--- src/rtl/div_pkg.sv ---
// Shared types and constants for the iterative divider.
// Signed operation is enabled with DIV_SIGNED_EN.
package div_pkg;

  localparam int DIV_WIDTH_DEF = 32;

  typedef enum logic [1:0] {
    S_IDLE,
    S_CALC,
    S_FIX,
    S_DONE
  } div_state_e;

  function automatic int cnt_width(input int w);
    return $clog2(w + 1);
  endfunction

endpackage

--- src/rtl/div_addsub_step.sv ---
// One non-restoring iteration: shift, add or subtract divisor,
// and produce the next quotient bit.
module div_addsub_step #(
  parameter int WIDTH = 32
) (
  input  logic [WIDTH:0]   rem_i,
  input  logic [WIDTH-1:0] dvs_i,
  input  logic             bit_i,
  output logic [WIDTH:0]   rem_o,
  output logic             q_o
);

  logic [WIDTH:0] shifted;
  logic [WIDTH:0] opnd;

  // The dropped top bit is harmless: the result always fits WIDTH+1 bits.
  assign shifted = {rem_i[WIDTH-1:0], bit_i};
  assign opnd    = {1'b0, dvs_i};
  assign rem_o   = rem_i[WIDTH] ? shifted + opnd : shifted - opnd;
  assign q_o     = ~rem_o[WIDTH];

endmodule

--- src/rtl/iter_divider.sv ---
// Iterative non-restoring divider, one quotient bit per clock.
// Define DIV_SIGNED_EN to add the signed_mode port and sign handling.
module iter_divider
  import div_pkg::*;
#(
  parameter int WIDTH = DIV_WIDTH_DEF
) (
  input  logic             clock,
  input  logic             clear,
  input  logic             start,
  input  logic [WIDTH-1:0] dividend,
  input  logic [WIDTH-1:0] divisor,
`ifdef DIV_SIGNED_EN
  input  logic             signed_mode,
`endif
  output logic             busy,
  output logic             done,
  output logic [WIDTH-1:0] quotient,
  output logic [WIDTH-1:0] remainder,
  output logic             div_by_zero
);

  localparam int CW = cnt_width(WIDTH);

  div_state_e       state_q, state_d;
  logic [CW-1:0]    cnt_q, cnt_d;
  logic [WIDTH:0]   rem_q, rem_d;
  logic [WIDTH-1:0] quo_q, quo_d;
  logic [WIDTH-1:0] dvs_q, dvs_d;
  logic             busy_q, busy_d;
  logic             done_q, done_d;
  logic [WIDTH-1:0] quot_q, quot_d;
  logic [WIDTH-1:0] rmd_q, rmd_d;
  logic             dbz_q, dbz_d;
`ifdef DIV_SIGNED_EN
  logic             qneg_q, qneg_d;
  logic             rneg_q, rneg_d;
  logic             a_neg, b_neg;
`endif

  logic [WIDTH-1:0] a_mag, b_mag;
  logic [WIDTH-1:0] rem_fix;
  logic [WIDTH:0]   step_rem;
  logic             step_q;

  div_addsub_step #(.WIDTH(WIDTH)) u_step (
    .rem_i (rem_q),
    .dvs_i (dvs_q),
    .bit_i (quo_q[WIDTH-1]),
    .rem_o (step_rem),
    .q_o   (step_q)
  );

  always_comb begin
    state_d = state_q;
    cnt_d   = cnt_q;
    rem_d   = rem_q;
    quo_d   = quo_q;
    dvs_d   = dvs_q;
    busy_d  = busy_q;
    done_d  = 1'b0;
    quot_d  = quot_q;
    rmd_d   = rmd_q;
    dbz_d   = dbz_q;
`ifdef DIV_SIGNED_EN
    qneg_d  = qneg_q;
    rneg_d  = rneg_q;
    a_neg   = signed_mode & dividend[WIDTH-1];
    b_neg   = signed_mode & divisor[WIDTH-1];
    a_mag   = a_neg ? -dividend : dividend;
    b_mag   = b_neg ? -divisor : divisor;
`else
    a_mag   = dividend;
    b_mag   = divisor;
`endif
    rem_fix = rem_q[WIDTH] ? rem_q[WIDTH-1:0] + dvs_q
                           : rem_q[WIDTH-1:0];
    unique case (state_q)
      S_IDLE: begin
        if (start) begin
          if (divisor == '0) begin
            state_d = S_DONE;
            done_d  = 1'b1;
            quot_d  = '1;
            rmd_d   = dividend;
            dbz_d   = 1'b1;
          end else begin
            state_d = S_CALC;
            busy_d  = 1'b1;
            cnt_d   = '0;
            rem_d   = '0;
            quo_d   = a_mag;
            dvs_d   = b_mag;
            dbz_d   = 1'b0;
`ifdef DIV_SIGNED_EN
            qneg_d  = a_neg ^ b_neg;
            rneg_d  = a_neg;
`endif
          end
        end
      end
      S_CALC: begin
        rem_d = step_rem;
        quo_d = {quo_q[WIDTH-2:0], step_q};
        cnt_d = cnt_q + CW'(1);
        if (cnt_q == CW'(WIDTH - 1))
          state_d = S_FIX;
      end
      S_FIX: begin
        state_d = S_DONE;
        busy_d  = 1'b0;
        done_d  = 1'b1;
`ifdef DIV_SIGNED_EN
        quot_d  = qneg_q ? -quo_q : quo_q;
        rmd_d   = rneg_q ? -rem_fix : rem_fix;
`else
        quot_d  = quo_q;
        rmd_d   = rem_fix;
`endif
      end
      S_DONE: begin
        state_d = S_IDLE;
      end
      default: begin
        state_d = S_IDLE;
      end
    endcase
  end

  always_ff @(posedge clock) begin
    if (clear) begin
      state_q <= S_IDLE;
      cnt_q   <= '0;
      rem_q   <= '0;
      quo_q   <= '0;
      dvs_q   <= '0;
      busy_q  <= 1'b0;
      done_q  <= 1'b0;
      quot_q  <= '0;
      rmd_q   <= '0;
      dbz_q   <= 1'b0;
`ifdef DIV_SIGNED_EN
      qneg_q  <= 1'b0;
      rneg_q  <= 1'b0;
`endif
    end else begin
      state_q <= state_d;
      cnt_q   <= cnt_d;
      rem_q   <= rem_d;
      quo_q   <= quo_d;
      dvs_q   <= dvs_d;
      busy_q  <= busy_d;
      done_q  <= done_d;
      quot_q  <= quot_d;
      rmd_q   <= rmd_d;
      dbz_q   <= dbz_d;
`ifdef DIV_SIGNED_EN
      qneg_q  <= qneg_d;
      rneg_q  <= rneg_d;
`endif
    end
  end

  assign busy        = busy_q;
  assign done        = done_q;
  assign quotient    = quot_q;
  assign remainder   = rmd_q;
  assign div_by_zero = dbz_q;

endmodule
--- config.mk ---
export PLATFORM = asap7
export DESIGN_NAME = iter_divider
export DESIGN_NICKNAME = d
export VERILOG_FILES = /design/src/rtl/div_pkg.sv /design/src/rtl/div_addsub_step.sv /design/src/rtl/iter_divider.sv
export SDC_FILE = /design/constraint.sdc
export NUM_CORES = 1
export LEC_CHECK = 0
export BUFFER_PORTS_ARGS = -buffer_cell BUFx2_ASAP7_75t_R
export CELL_PAD_IN_SITES_DETAIL_PLACEMENT = 1
export CELL_PAD_IN_SITES_GLOBAL_PLACEMENT = 1
export CORE_MARGIN = 1
export CORE_UTILIZATION = 30
export CORNER = WC
export DETAILED_ROUTE_END_ITERATION = 10
export PLACE_DENSITY = 0.67
export SYNTH_ARGS = -nofsm -noshare
export SYNTH_HDL_FRONTEND = slang
export SYNTH_SLANG_ARGS = --single-unit
--- constraint.sdc ---
# times in ps, capacitances in fF
create_clock -name clock -period 1310 [get_ports clock]
set_input_delay 0 -clock clock [delete_from_list [all_inputs] [get_ports clock]]
set_output_delay 0 -clock clock [all_outputs]
set_load 1 [all_outputs]
# Word level (Yosys, flattened, before mapping)
# Index checks and enable logic that the tools add are counted.
# totals
input_bits,67
elab_cells,61
register_bits,172
# op_classes
n_reduce_logical,10
n_eq_ne,8
muxes,27
bitwise,2
n_addsub,4
# op_table
operator,count
$mux W32,7
$pmux W32 S2,3
$mux W33,3
$pmux W33 S2,1
$add A33 B32 Y33,1
$sub A33 B32 Y33,1
$add A32 B32 Y32,1
$logic_not A32 Y1,1
$mux W6,2
$pmux W6 S2,1
$reduce_and A3 Y1,4
$ne A2 B2 Y1 const B,4
$pmux W2 S4,1
$add A6 B1 Y6 const B,1
$eq A6 B5 Y1 const B,1
$mux W2,3
$eq A2 B2 Y1 const B,2
$mux W1,4
$pmux W1 S2,2
$reduce_and A2 Y1,2
$reduce_bool A2 Y1,2
$eq A2 B1 Y1 const B,1
$logic_not A2 Y1,1
$not A1 Y1,2

# Longest topological paths before layout
# Gate-level depths: netlist of run 1.
# logic_depth
ltp_word,4
ltp_mapped,18

# Modules after synthesis
# A second synthesis of run 1 with hierarchy kept.
# unflattened
cells_unflattened,1925
area_unflattened_um2,231.108
# modules_own_cells
module,cells_per_inst,seq_area_each_um2,n_inst,area_per_inst_um2
iter_divider,1321,50.155,1,164.710
div_addsub_step,604,0.000,1,66.397

# Least setup slack after synthesis of run 1
# OpenSTA, ideal clock, no wires.
# synth_timing
path_type,register to register
start,register rem_q[32]
end,register quo_q[0]
stages_incl_launch_ff,18
t_arrival_ps,785.7
setup_time_ps,29.8
path_slack_ps,494.6
cell_sequence,DFFHQNx1 > BUFx3 > BUFx2 > BUFx2 > AND2x2 > XNOR2x2 > FAx1 > OR3x1 > AO32x1 > AND2x2 > OA211x2 > OAI21x1 > AO211x2 > AOI21x1 > OA211x2 > OA21x2 > XNOR2x1 > AO221x1
# synth_via
elab_chain_cells,3
# synth_lines
element,line_no,text
from (decl),iter_divider.sv:27,"logic [WIDTH:0] rem_q, rem_d;"
from (signal assigned),iter_divider.sv:149,rem_q <= rem_d;
$mux W33,div_addsub_step.sv:19,assign rem_o = rem_i[WIDTH] ? shifted + opnd : shifted - opnd;
$not A1 Y1,div_addsub_step.sv:20,assign q_o = ~rem_o[WIDTH];
$pmux W32 S2,iter_divider.sv:78,unique case (state_q)
to (signal assigned),iter_divider.sv:150,quo_q <= quo_d;
to (decl),iter_divider.sv:28,"logic [WIDTH-1:0] quo_q, quo_d;"
# No other way between the ends.
# A chain may end at the register's enable or synchronous reset.

# Final worst setup path of run 1
# layout_timing
start,register dvs_q[3]
end,register rem_q[29]
# layout_via
elab_chain_cells,3
# layout_lines
element,line_no,text
from (decl),iter_divider.sv:29,"logic [WIDTH-1:0] dvs_q, dvs_d;"
from (signal assigned),iter_divider.sv:151,dvs_q <= dvs_d;
$sub A33 B32 Y33 or $add A33 B32 Y33 (tied branches),div_addsub_step.sv:19,
$mux W33 (*),div_addsub_step.sv:19,
$pmux W33 S2 (*),iter_divider.sv:78,
# Mark *: on every way between the ends. The rest lies on a longest branch, timed or not.

==> flow_summary.yaml, run 1 <==
floorplan:
  die_y_um: 28.2
  fp.dieArea_um2: 796
  core_area_um2: 677
  rows: 96
  dieWidth_um: 28.2
  initial_utilization: 0.304
  top_level_ports: 134
final_layout:
  nets: 1882
  syn_to_final_growth_pct: 11.3
  final_area_um2: 229
  utilization: 0.339
  diodes: 0
  nFillCells: 3879
  drive_above_1_share: 0.491
setup_path:
  cp_slowest_cell: "DFFHQNx1"
  critPathMaxFanout: 11
  worstSetupPathType: "flip-flop to flip-flop"
  crit_path_end_kind: "flip-flop"
  crit_path_cell_trace: "AND4x1 > BUFx2 > AO31x2 > XNOR2x2 > XNOR2x2 > OR2x2 > OR3x1 > OAI21x1 > OAI21x1 > OA21x2 > OR4x1 > AND3x1 > OA33x2 > INVx2"
  worst-endpoint-arrival_ps: 1027
  worst_setup_path_start_kind: "flip-flop"
  slowest_delay_ps: 148
  crit_required_ps: 1405
sta:
  slew_headroom: 0.221
  drv_slew: 0
  fin_skew_ps: 11.1
  fin_crit_sh: 0.711
  fin_crit_ps: 931
  finalSetupViolCount: 0
  worst_pin_slew_ps: 249
  tns_ps: 0
  fmax_mhz: 1070
  rsz0062_at_grt: "false"
  hold_viol_final: 0
placed_design:
  place.gp.congestion: 0.580
  place_area_um2: 209
  io_buffer_count: 133
  dp_hpwl_mm: 4.14
cts:
  htreeDepth: 4
  cts_root_buffer: "BUFx8"
  cts_tree: "built"
  clk_path_buf_depth: 2
  cts_buffers: 17
  cts.sinks: 172
  clk_pin_slew_worst_paths_ps: 21
  cts_resized: 0
  clk_latency_ps: 121
pwr:
  worst_ir_drop_vdd_mv: 1.33
  power.density_nw_per_um2: 2640
  p_leak_nw: 2860
detailed_routing:
  finalWirelength_mm: 5.56
  via_per_inst: 7.64
  wl_per_cell_um: 2.69
  first_pass_iters: 4
  wl_m3_mm: 2.56
  vias: 15790
  highest_layer: "M5"
  post-route-drc-count: 0
  postRouteAntennaNets: 0
  drt_iter0_drc: 268
  wl_m2_mm: 2.50
  wl_m4_um: 414
logic_synthesis:
  synth_fp_nets: 1743
  async_reset_ff_frac: 0
  syn_area_per_cell_um2: 0.123
  ys_seq_area_frac: 0.243
  yosys_register_bits: 172
  synth.cell_area_um2: 206
  synth_ff_type: "DFFHQNx1"
  syn_inst: 1674
  synth_cell_types: 51
  yosys_warnings: 1
grt:
  first_global_vias: 14524
  grt_pass1_wl_mm: 8.29
  grtUsageTotal: 0.0828
  grt_remaining_overflow: 0
  grt_max_degree: 79
worst_hold_path:
  holdCritPathClass: "input port to flip-flop"
run_status:
  status: "finished, final reports clean"
run:
  max_cap_viol_count: 0
metrics by stage:
step / hold WS [ps] / worst slack [ps] / power, mW / std cells
final: 6.55 / 379 / 0.604 / 2067
after global routing: 0.679 / 358 / 0.624 / 2067
after global placement: 54.2 / 400 / 0.453 / 1862
after floorplan: 34.2 / 495 / 0.431 / 1674
after CTS: 0.0959 / 383 / 0.605 / 2066
after detailed placement: 53.8 / 389 / 0.455 / 1862
per-layer routing:
layer	vias up	global-route usage
M7	-	0
M6	0	0
M5	0	0.0134
M4	79	0.0228
M3	763	0.157
M2	8940	0.210
M1	6008	-
worst max-delay path, delay by kind of cell, from the launching register on:
kind / cells / cell delay (ps)
and+or+nand+nor: 5 / 307
AOI/OAI and AO/OA: 5 / 230
DFF: 1 / 148
xor gates and xnor gates: 2 / 116
buffers and inverters: 2 / 101
path summary, 6_finish.rpt:
kind,from,end,slack [ps],cells past startpoint
max,dvs_q[3],rem_q[29],379,14
min,dividend[18],quo_q[18],7,6
max reg2reg,dvs_q[3],rem_q[29],379,14
min reg2reg,remainder[15],remainder[15],88,1
synth_stat cells, types with 8 or more instances:
cell      instances  area [um2]
OR5x1             8       0.933
AO221x1          36        5.25
BUFx3            18        1.57
AO21x1          119        10.4
OAI21x1          19        2.22
DFFHQNx1        172        50.2
AND4x1           18        1.84
AOI211x1         45        7.87
AO31x2           10        2.33
MAJx2            49        6.43
BUFx6f            8        1.17
OR3x1            50        4.37
XNOR2x2         108        17.3
NAND2x1         124        10.8
OAI22x1          19        2.77
AND2x2           82        7.17
AND3x1           40        3.50
AOI21x1          24        2.80
XOR2x2           51        8.18
OR2x2            47        4.11
NOR2x1           29        2.54
AO32x1           15        1.75
INVx1           160        7.00
AND5x1            8       0.933
OA211x2         115        13.4
BUFx2           175        12.8
OA21x2           51        5.21
OR4x1            17        1.74
placed cells by master, fill, tap and decap left out, drive strengths merged, types with 18 or more instances in the layout:
cell / netlist / layout
BUF: 206 / 348
DFFHQN: 172 / 172
INV: 162 / 168
NAND2: 124 / 124
AO21: 119 / 119
OA211: 115 / 115
XNOR2: 115 / 115
AND2: 83 / 83
OA21: 51 / 51
XOR2: 51 / 51
OR3: 51 / 51
MAJ: 49 / 49
OR2: 47 / 47
AOI211: 45 / 45
AND3: 41 / 41
AO221: 36 / 36
NOR2: 29 / 29
AOI21: 24 / 24
OAI21: 19 / 19
OAI22: 19 / 19
AND4: 19 / 19
OR4: 18 / 18
layout make-up:
cell class / instances / area (um2) / share of cell area
clock buffer: 22 / 6.34 / 0.0277
clock inverter: 10 / 1.90 / 0.00826
inverter: 162 / 7.17 / 0.0313
multi-input combinational: 1134 / 133 / 0.579
sequential: 172 / 50.2 / 0.219
tap: 241 / 7.03 / 0.0306
timing repair buffer: 326 / 23.9 / 0.104
flip-flops by register name, summed over array words and instances (netlist names):
register	count
remainder	32
done	1
quo_q	32
div_by_zero	1
cnt_q	6
state_q	2
dvs_q	32
busy	1
quotient	32
rem_q	33
repair_timing:
action,4_1_cts,5_1_grt
hold endpoints to repair,101,1
hold buffers,172,1
setup buffers,0,0
cell families after synthesis:
logic type,count (synthesis),synth area share
XOR/XNOR,166,0.130
buffers and inverters,368,0.112
adder cells (fa/ha/maj),51,0.0332
AO/OA/AOI/OAI,472,0.279
AND/OR/NAND/NOR,445,0.203
flip-flops,172,0.243
report_power, final:
group          internal (mW)  total, mW  switching (mW)
logic                  0.161      0.295           0.132
clock network         0.0853      0.143          0.0578
registers              0.138      0.166          0.0272
total                  0.385      0.604           0.217
Note: power is estimated with default switching activity, not from simulation.
==> inputs of run 2 (changes only) <==
- PLACE_DENSITY: 0.67 -> 0.69
- clock period: 1310 -> 760 ps (I/O delays scaled with it)
==> run 2 against run 1 <==
Against the previous run: the run now ends with setup timing unresolved; critical path type unchanged; final cell count is 10% higher; register-to-register slack got worse by 400 ps; clock skew increased by 0.086 ps; flip-flop and latch count is the same; worst setup slack lost 400 ps; clock power grew 76%; sequential share of layout area fell by 1.6 points; sequential power rose by 62%; first-iteration DRC count rose by 48%; utilization up 2.7 points; count of clock-buffer cells in the layout did not move.
==> flow_summary.yaml, run 2 (synthesis results as in run 1) <==
run_status:
  status: "finished, violations left"
  violations: "setup timing"
final_layout:
  nFillCells: 4037
  regMostFlops: "rem_q"
  final_cell_mix: "BUFx2 (485), DFFHQNx1 (171), INVx1 (157), NAND2x1 (121), AO21x1 (119)"
  seqCellArea_um2: 50.2
  multiInputGateArea_um2: 133
  drive_above_1_share: 0.549
  syn_to_final_growth_pct: 20.0
  diodes: 0
  nets: 2090
  largest_reg_flops: 33
  mostFrequentLayoutCell: "BUFx2"
  utilization: 0.365
sta:
  slew_headroom: 0.159
  worst_slack_ps: -17.2
  fin_skew_ps: 11.2
  hold_viol_final: 0
  tns_ps: -92.4
  rsz0062_at_grt: "true"
  drv_slew: 0
  fin_crit_sh: 1.02
  fin_crit_ps: 777
  finalSetupViolCount: 9
  worst_pin_slew_ps: 269
  fmax_mhz: 1290
setup_path:
  r2r_slack_ps: -17
  crit_path_end_kind: "flip-flop"
  crit_start: "dvs_q[0]"
  endpoint: "remainder[15]"
  worstSetupPathType: "flip-flop to flip-flop"
  crit_required_ps: 850
  crit-reg2reg-capture: "remainder[15]"
  critPathMaxFanout: 4
  rr_startpoint: "dvs_q[0]"
  worst_setup_path_start_kind: "flip-flop"
  ff2ff_path_depth: 15
  worst-endpoint-arrival_ps: 867
cts:
  clk_pin_slew_worst_paths_ps: 23
  cts_tree: "built"
  clk_path_buf_depth: 2
  cts_root_buffer: "BUFx8"
  htreeDepth: 4
  cts_buffers: 17
  clk_latency_ps: 122
  cts.sinks: 172
floorplan:
  fp.dieArea_um2: 796
  die_y_um: 28.2
  top_level_ports: 134
  initial_utilization: 0.304
  dieWidth_um: 28.2
  core_area_um2: 677
  rows: 96
placed_design:
  place.gp.congestion: 0.616
  dp_hpwl_mm: 4.34
  io_buffer_count: 133
worst_hold_path:
  hold_depth: 5
  holdCritPathClass: "input port to flip-flop"
pwr:
  p_total_mw: 1.11
  worst_ir_drop_vdd_mv: 2.24
  power.density_nw_per_um2: 4500
  p_leak_nw: 3200
grt:
  grt_pass1_wl_mm: 8.74
  grt_remaining_overflow: 0
  first_global_vias: 15520
  grtUsageTotal: 0.0871
  grt_max_degree: 60
detailed_routing:
  vias: 16800
  wl_per_cell_um: 2.55
  finalWirelength_mm: 5.81
  first_pass_iters: 4
  via_per_inst: 7.38
  post-route-drc-count: 0
  drt_iter0_drc: 396
  postRouteAntennaNets: 0
run:
  max_cap_viol_count: 0
[run 2: cell count changes in the layout (fill, tap and decap cells not counted), sizes merged]
| cell | change |
|---|---|
| INV | -1 |
| BUF | +208 |
| CKINVDC | +1 |
[run 2: report_power, final]
group / switching (mW) / internal [mW]
sequential: 0.0302 / 0.239
clock: 0.102 / 0.150
combinational: 0.262 / 0.328
[run 2: cell type report]
class | count | area share
flip-flops and latches | 172 | 0.203
inverters | 162 | 0.0292
multi-input cells | 1134 | 0.539
repair buffers | 534 | 0.166
clock inverters | 10 | 0.00866
well taps | 241 | 0.0284
clock buffers | 22 | 0.0260
[run 2: per-stage QoR]
stage	worst slack [ps]	std cells	hold slack (ps)	cell area, um2
floorplan	-30.1	1674	34.2	207
global placement	-12.5	1998	58.2	220
global route	-36.5	2275	1.59	247
finish	-17.2	2275	6.29	247
CTS	-11.5	2248	0.0860	244
detailed placement	-17.3	1998	58.0	220
[run 2: worst max-delay path, stage by stage (launching register included)]
cell and delay [ps]:
DFFHQNx1 86, BUFx6f 39, BUFx6f 28, OA222x2 42, OR3x1 49, OA211x2 56
OA221x2 50, OA211x2 55, OR2x2 42, OR3x1 54, OA211x2 54, XOR2x2 42
NAND2x1 18, XNOR2x2 59, OA211x2 49, AOI211x1 22
[run 2: what timing repair did]
action,4_1_cts,5_1_grt
pin swaps,17,54
setup buffers,14,26
endpoints found under the hold margin,115,2
hold buffers,204,2
cloned,0,0
endpoints found under the setup margin,15,20
[run 2: how the worst min path moves through the flow]
stage,startpoint,end
floorplan,dividend[0],quo_q[0]
global placement,divisor[27],dvs_q[27]
detailed placement,divisor[14],dvs_q[14]
CTS,dividend[24],remainder[24]
global route,dividend[7],remainder[7]
finish,dividend[9],remainder[9]
[run 2: routing by layer]
layer | vias up | GRT usage | routed length [um] | part of all wire
M4 | 88 | 0.0211 | 494 | 0.085
M1 | 6423 | - | - | -
M7 | - | 0 | 0 | 0
M3 | 855 | 0.170 | 2740 | 0.47
M5 | 2 | 0.0141 | 90 | 0.016
M2 | 9432 | 0.219 | 2480 | 0.43
M6 | 0 | 0 | 0 | 0
==> inputs of run 3 (changes only) <==
- BUFFER_PORTS_ARGS: -buffer_cell BUFx2_ASAP7_75t_R -> not set
- DONT_BUFFER_PORTS: not set -> 1
- PLACE_DENSITY: 0.69 -> 0.66
==> run 3 against run 2 <==
Against the previous run: the run still ends with setup timing unresolved; die area unchanged; clock skew is 0.054 ps lower; register-to-register slack improved by 2 ps; critical path type unchanged; critical endpoint unchanged.
==> flow_summary.yaml, run 3 (synthesis results as in run 1) <==
run:
  max_cap_viol_count: 0
grt:
  grtUsageTotal: 0.0923
  first_global_vias: 15839
  grt_max_degree: 92
  grt_remaining_overflow: 0
  grt_pass1_wl_mm: 9.15
final_layout:
  diodes: 0
  nets: 2199
  drive_above_1_share: 0.572
  seqCellArea_um2: 50.2
  mostFrequentLayoutCell: "BUFx2"
  regMostFlops: "rem_q"
  syn_to_final_growth_pct: 23.5
  final_area_um2: 255
  largest_reg_flops: 33
  utilization: 0.376
  nFillCells: 4132
  multiInputGateArea_um2: 133
  final_cell_mix: "BUFx2 (603), DFFHQNx1 (171), INVx1 (156), NAND2x1 (122), AO21x1 (118)"
worst_hold_path:
  min_from: "divisor[11]"
  holdCritPathClass: "input port to flip-flop"
  whs_endpoint: "dvs_q[11]"
  hold_depth: 5
cts:
  cts_root_buffer: "BUFx8"
  cts_tree: "built"
  clk_path_buf_depth: 2
  clk_pin_slew_worst_paths_ps: 20
  clk_latency_ps: 120
  htreeDepth: 4
  cts.sinks: 172
  cts_buffers: 17
sta:
  holdWs_ps: 8.84
  fmax_mhz: 1290
  rsz0062_at_grt: "true"
  worst_slack_ps: -15.4
  fin_skew_ps: 11.1
  drv_slew: 0
  worst_pin_slew_ps: 250
  tns_ps: -55.3
  slew_headroom: 0.219
  fin_crit_ps: 775
  fin_crit_sh: 1.02
  finalSetupViolCount: 9
  hold_viol_final: 0
setup_path:
  crit_path_end_kind: "flip-flop"
  crit_required_ps: 844
  crit_family: "compound AO/OA/AOI/OAI gates"
  worstSetupPathType: "flip-flop to flip-flop"
  cp_num_buf_inv: 1
  worst-endpoint-arrival_ps: 859
  crit_path_cell_trace: "BUFx3 > OA211x2 > OR3x1 > OA211x2 > OA221x2 > OA211x2 > OR2x2 > OR3x1 > OA211x2 > XOR2x2 > NAND2x1 > XNOR2x2 > OA211x2 > AOI211x1"
  rr_startpoint: "dvs_q[1]"
  r2r_slack_ps: -15
  critPathMaxFanout: 3
  worst_setup_path_start_kind: "flip-flop"
  ff2ff_path_depth: 14
  cp_common_cell: "OA211x2"
  slowest_delay_ps: 92
  crit-reg2reg-capture: "remainder[15]"
  cp_slowest_cell: "DFFHQNx1"
floorplan:
  fp.dieArea_um2: 796
  initial_utilization: 0.304
  dieWidth_um: 28.2
  rows: 96
  die_y_um: 28.2
  core_area_um2: 677
  top_level_ports: 134
detailed_routing:
  post-route-drc-count: 0
  finalWirelength_mm: 6.43
  via_per_inst: 7.37
  postRouteAntennaNets: 0
  vias: 17576
  first_pass_iters: 4
  wl_per_cell_um: 2.70
  drt_iter0_drc: 331
placed_design:
  place_ws_ps: -10.3
  place_area_um2: 209
  dp_hpwl_mm: 4.32
  io_buffer_count: 0
  place.gp.congestion: 0.579
pwr:
  power.density_nw_per_um2: 4340
  worst_ir_drop_vdd_mv: 2.07
  p_leak_nw: 3410
run_status:
  status: "finished, violations left"
  violations: "setup timing"
-- run 3: changes by cell type in the layout (fill, tap and decap cells not counted), moves of 3 or more --
cell,previous run,this run
INVx6,0,5
BUFx6f,22,16
BUFx2,485,603
BUFx3,26,20
BUFx5,2,5
-- run 3: timing repair --
| action | 4_1_cts | 5_1_grt |
|---|---|---|
| gates resized for setup | 2 | 28 |
| cloned | 0 | 1 |
| setup endpoints to repair | 9 | 25 |
| hold buffers | 380 | 95 |
| pin swaps | 10 | 49 |
| hold endpoints to repair | 168 | 102 |
| setup buffers | 5 | 18 |
-- run 3: worst max path at each step --
stage | start | to | cells past startpoint
CTS | dvs_q[1] | remainder[15] | 14
finish | dvs_q[1] | remainder[15] | 14
floorplan | dvs_q[0] | remainder[28] | 17
global placement | dvs_q[0] | remainder[30] | 17
global route | dvs_q[1] | remainder[25] | 15
detailed placement | dvs_q[0] | remainder[28] | 16
-- run 3: worst reg2reg max path, delay by kind of cell, from the launching register on --
kind / cells / stage delay, ps
AOI/OAI and AO/OA: 7 / 342
xor gates and xnor gates: 2 / 103
and+or+nand+nor: 4 / 161
buffers and inverters: 1 / 43
DFF: 1 / 92
-- run 3: layout make-up --
class,instances,area share
clock buffers,22,0.0253
flip-flops and latches,172,0.197
repair buffers,643,0.191
well taps,241,0.0276
clock inverters,10,0.00693
multi-input cells,1134,0.524
inverters,162,0.0285
-- run 3: where the power goes --
part	total (mW)	switching [mW]	internal, mW
Sequential	0.268	0.0290	0.239
Combinational	0.585	0.260	0.322
Clock	0.252	0.102	0.150
-- run 3: metrics by stage --
step	power, mW	std cells
global placement	0.802	1855
finish	1.11	2384
CTS	1.08	2272
floorplan	0.744	1674
detailed placement	0.809	1855
global route	1.14	2384
-- run 3: per-layer routing --
metal  up-vias  track usage  wire, um
M3         874        0.182      3100
M6           0            0         0
M4          89       0.0259       541
M2        9974        0.224      2680
M7           -            0         0
M5           0       0.0175       114
M1        6639            -         -
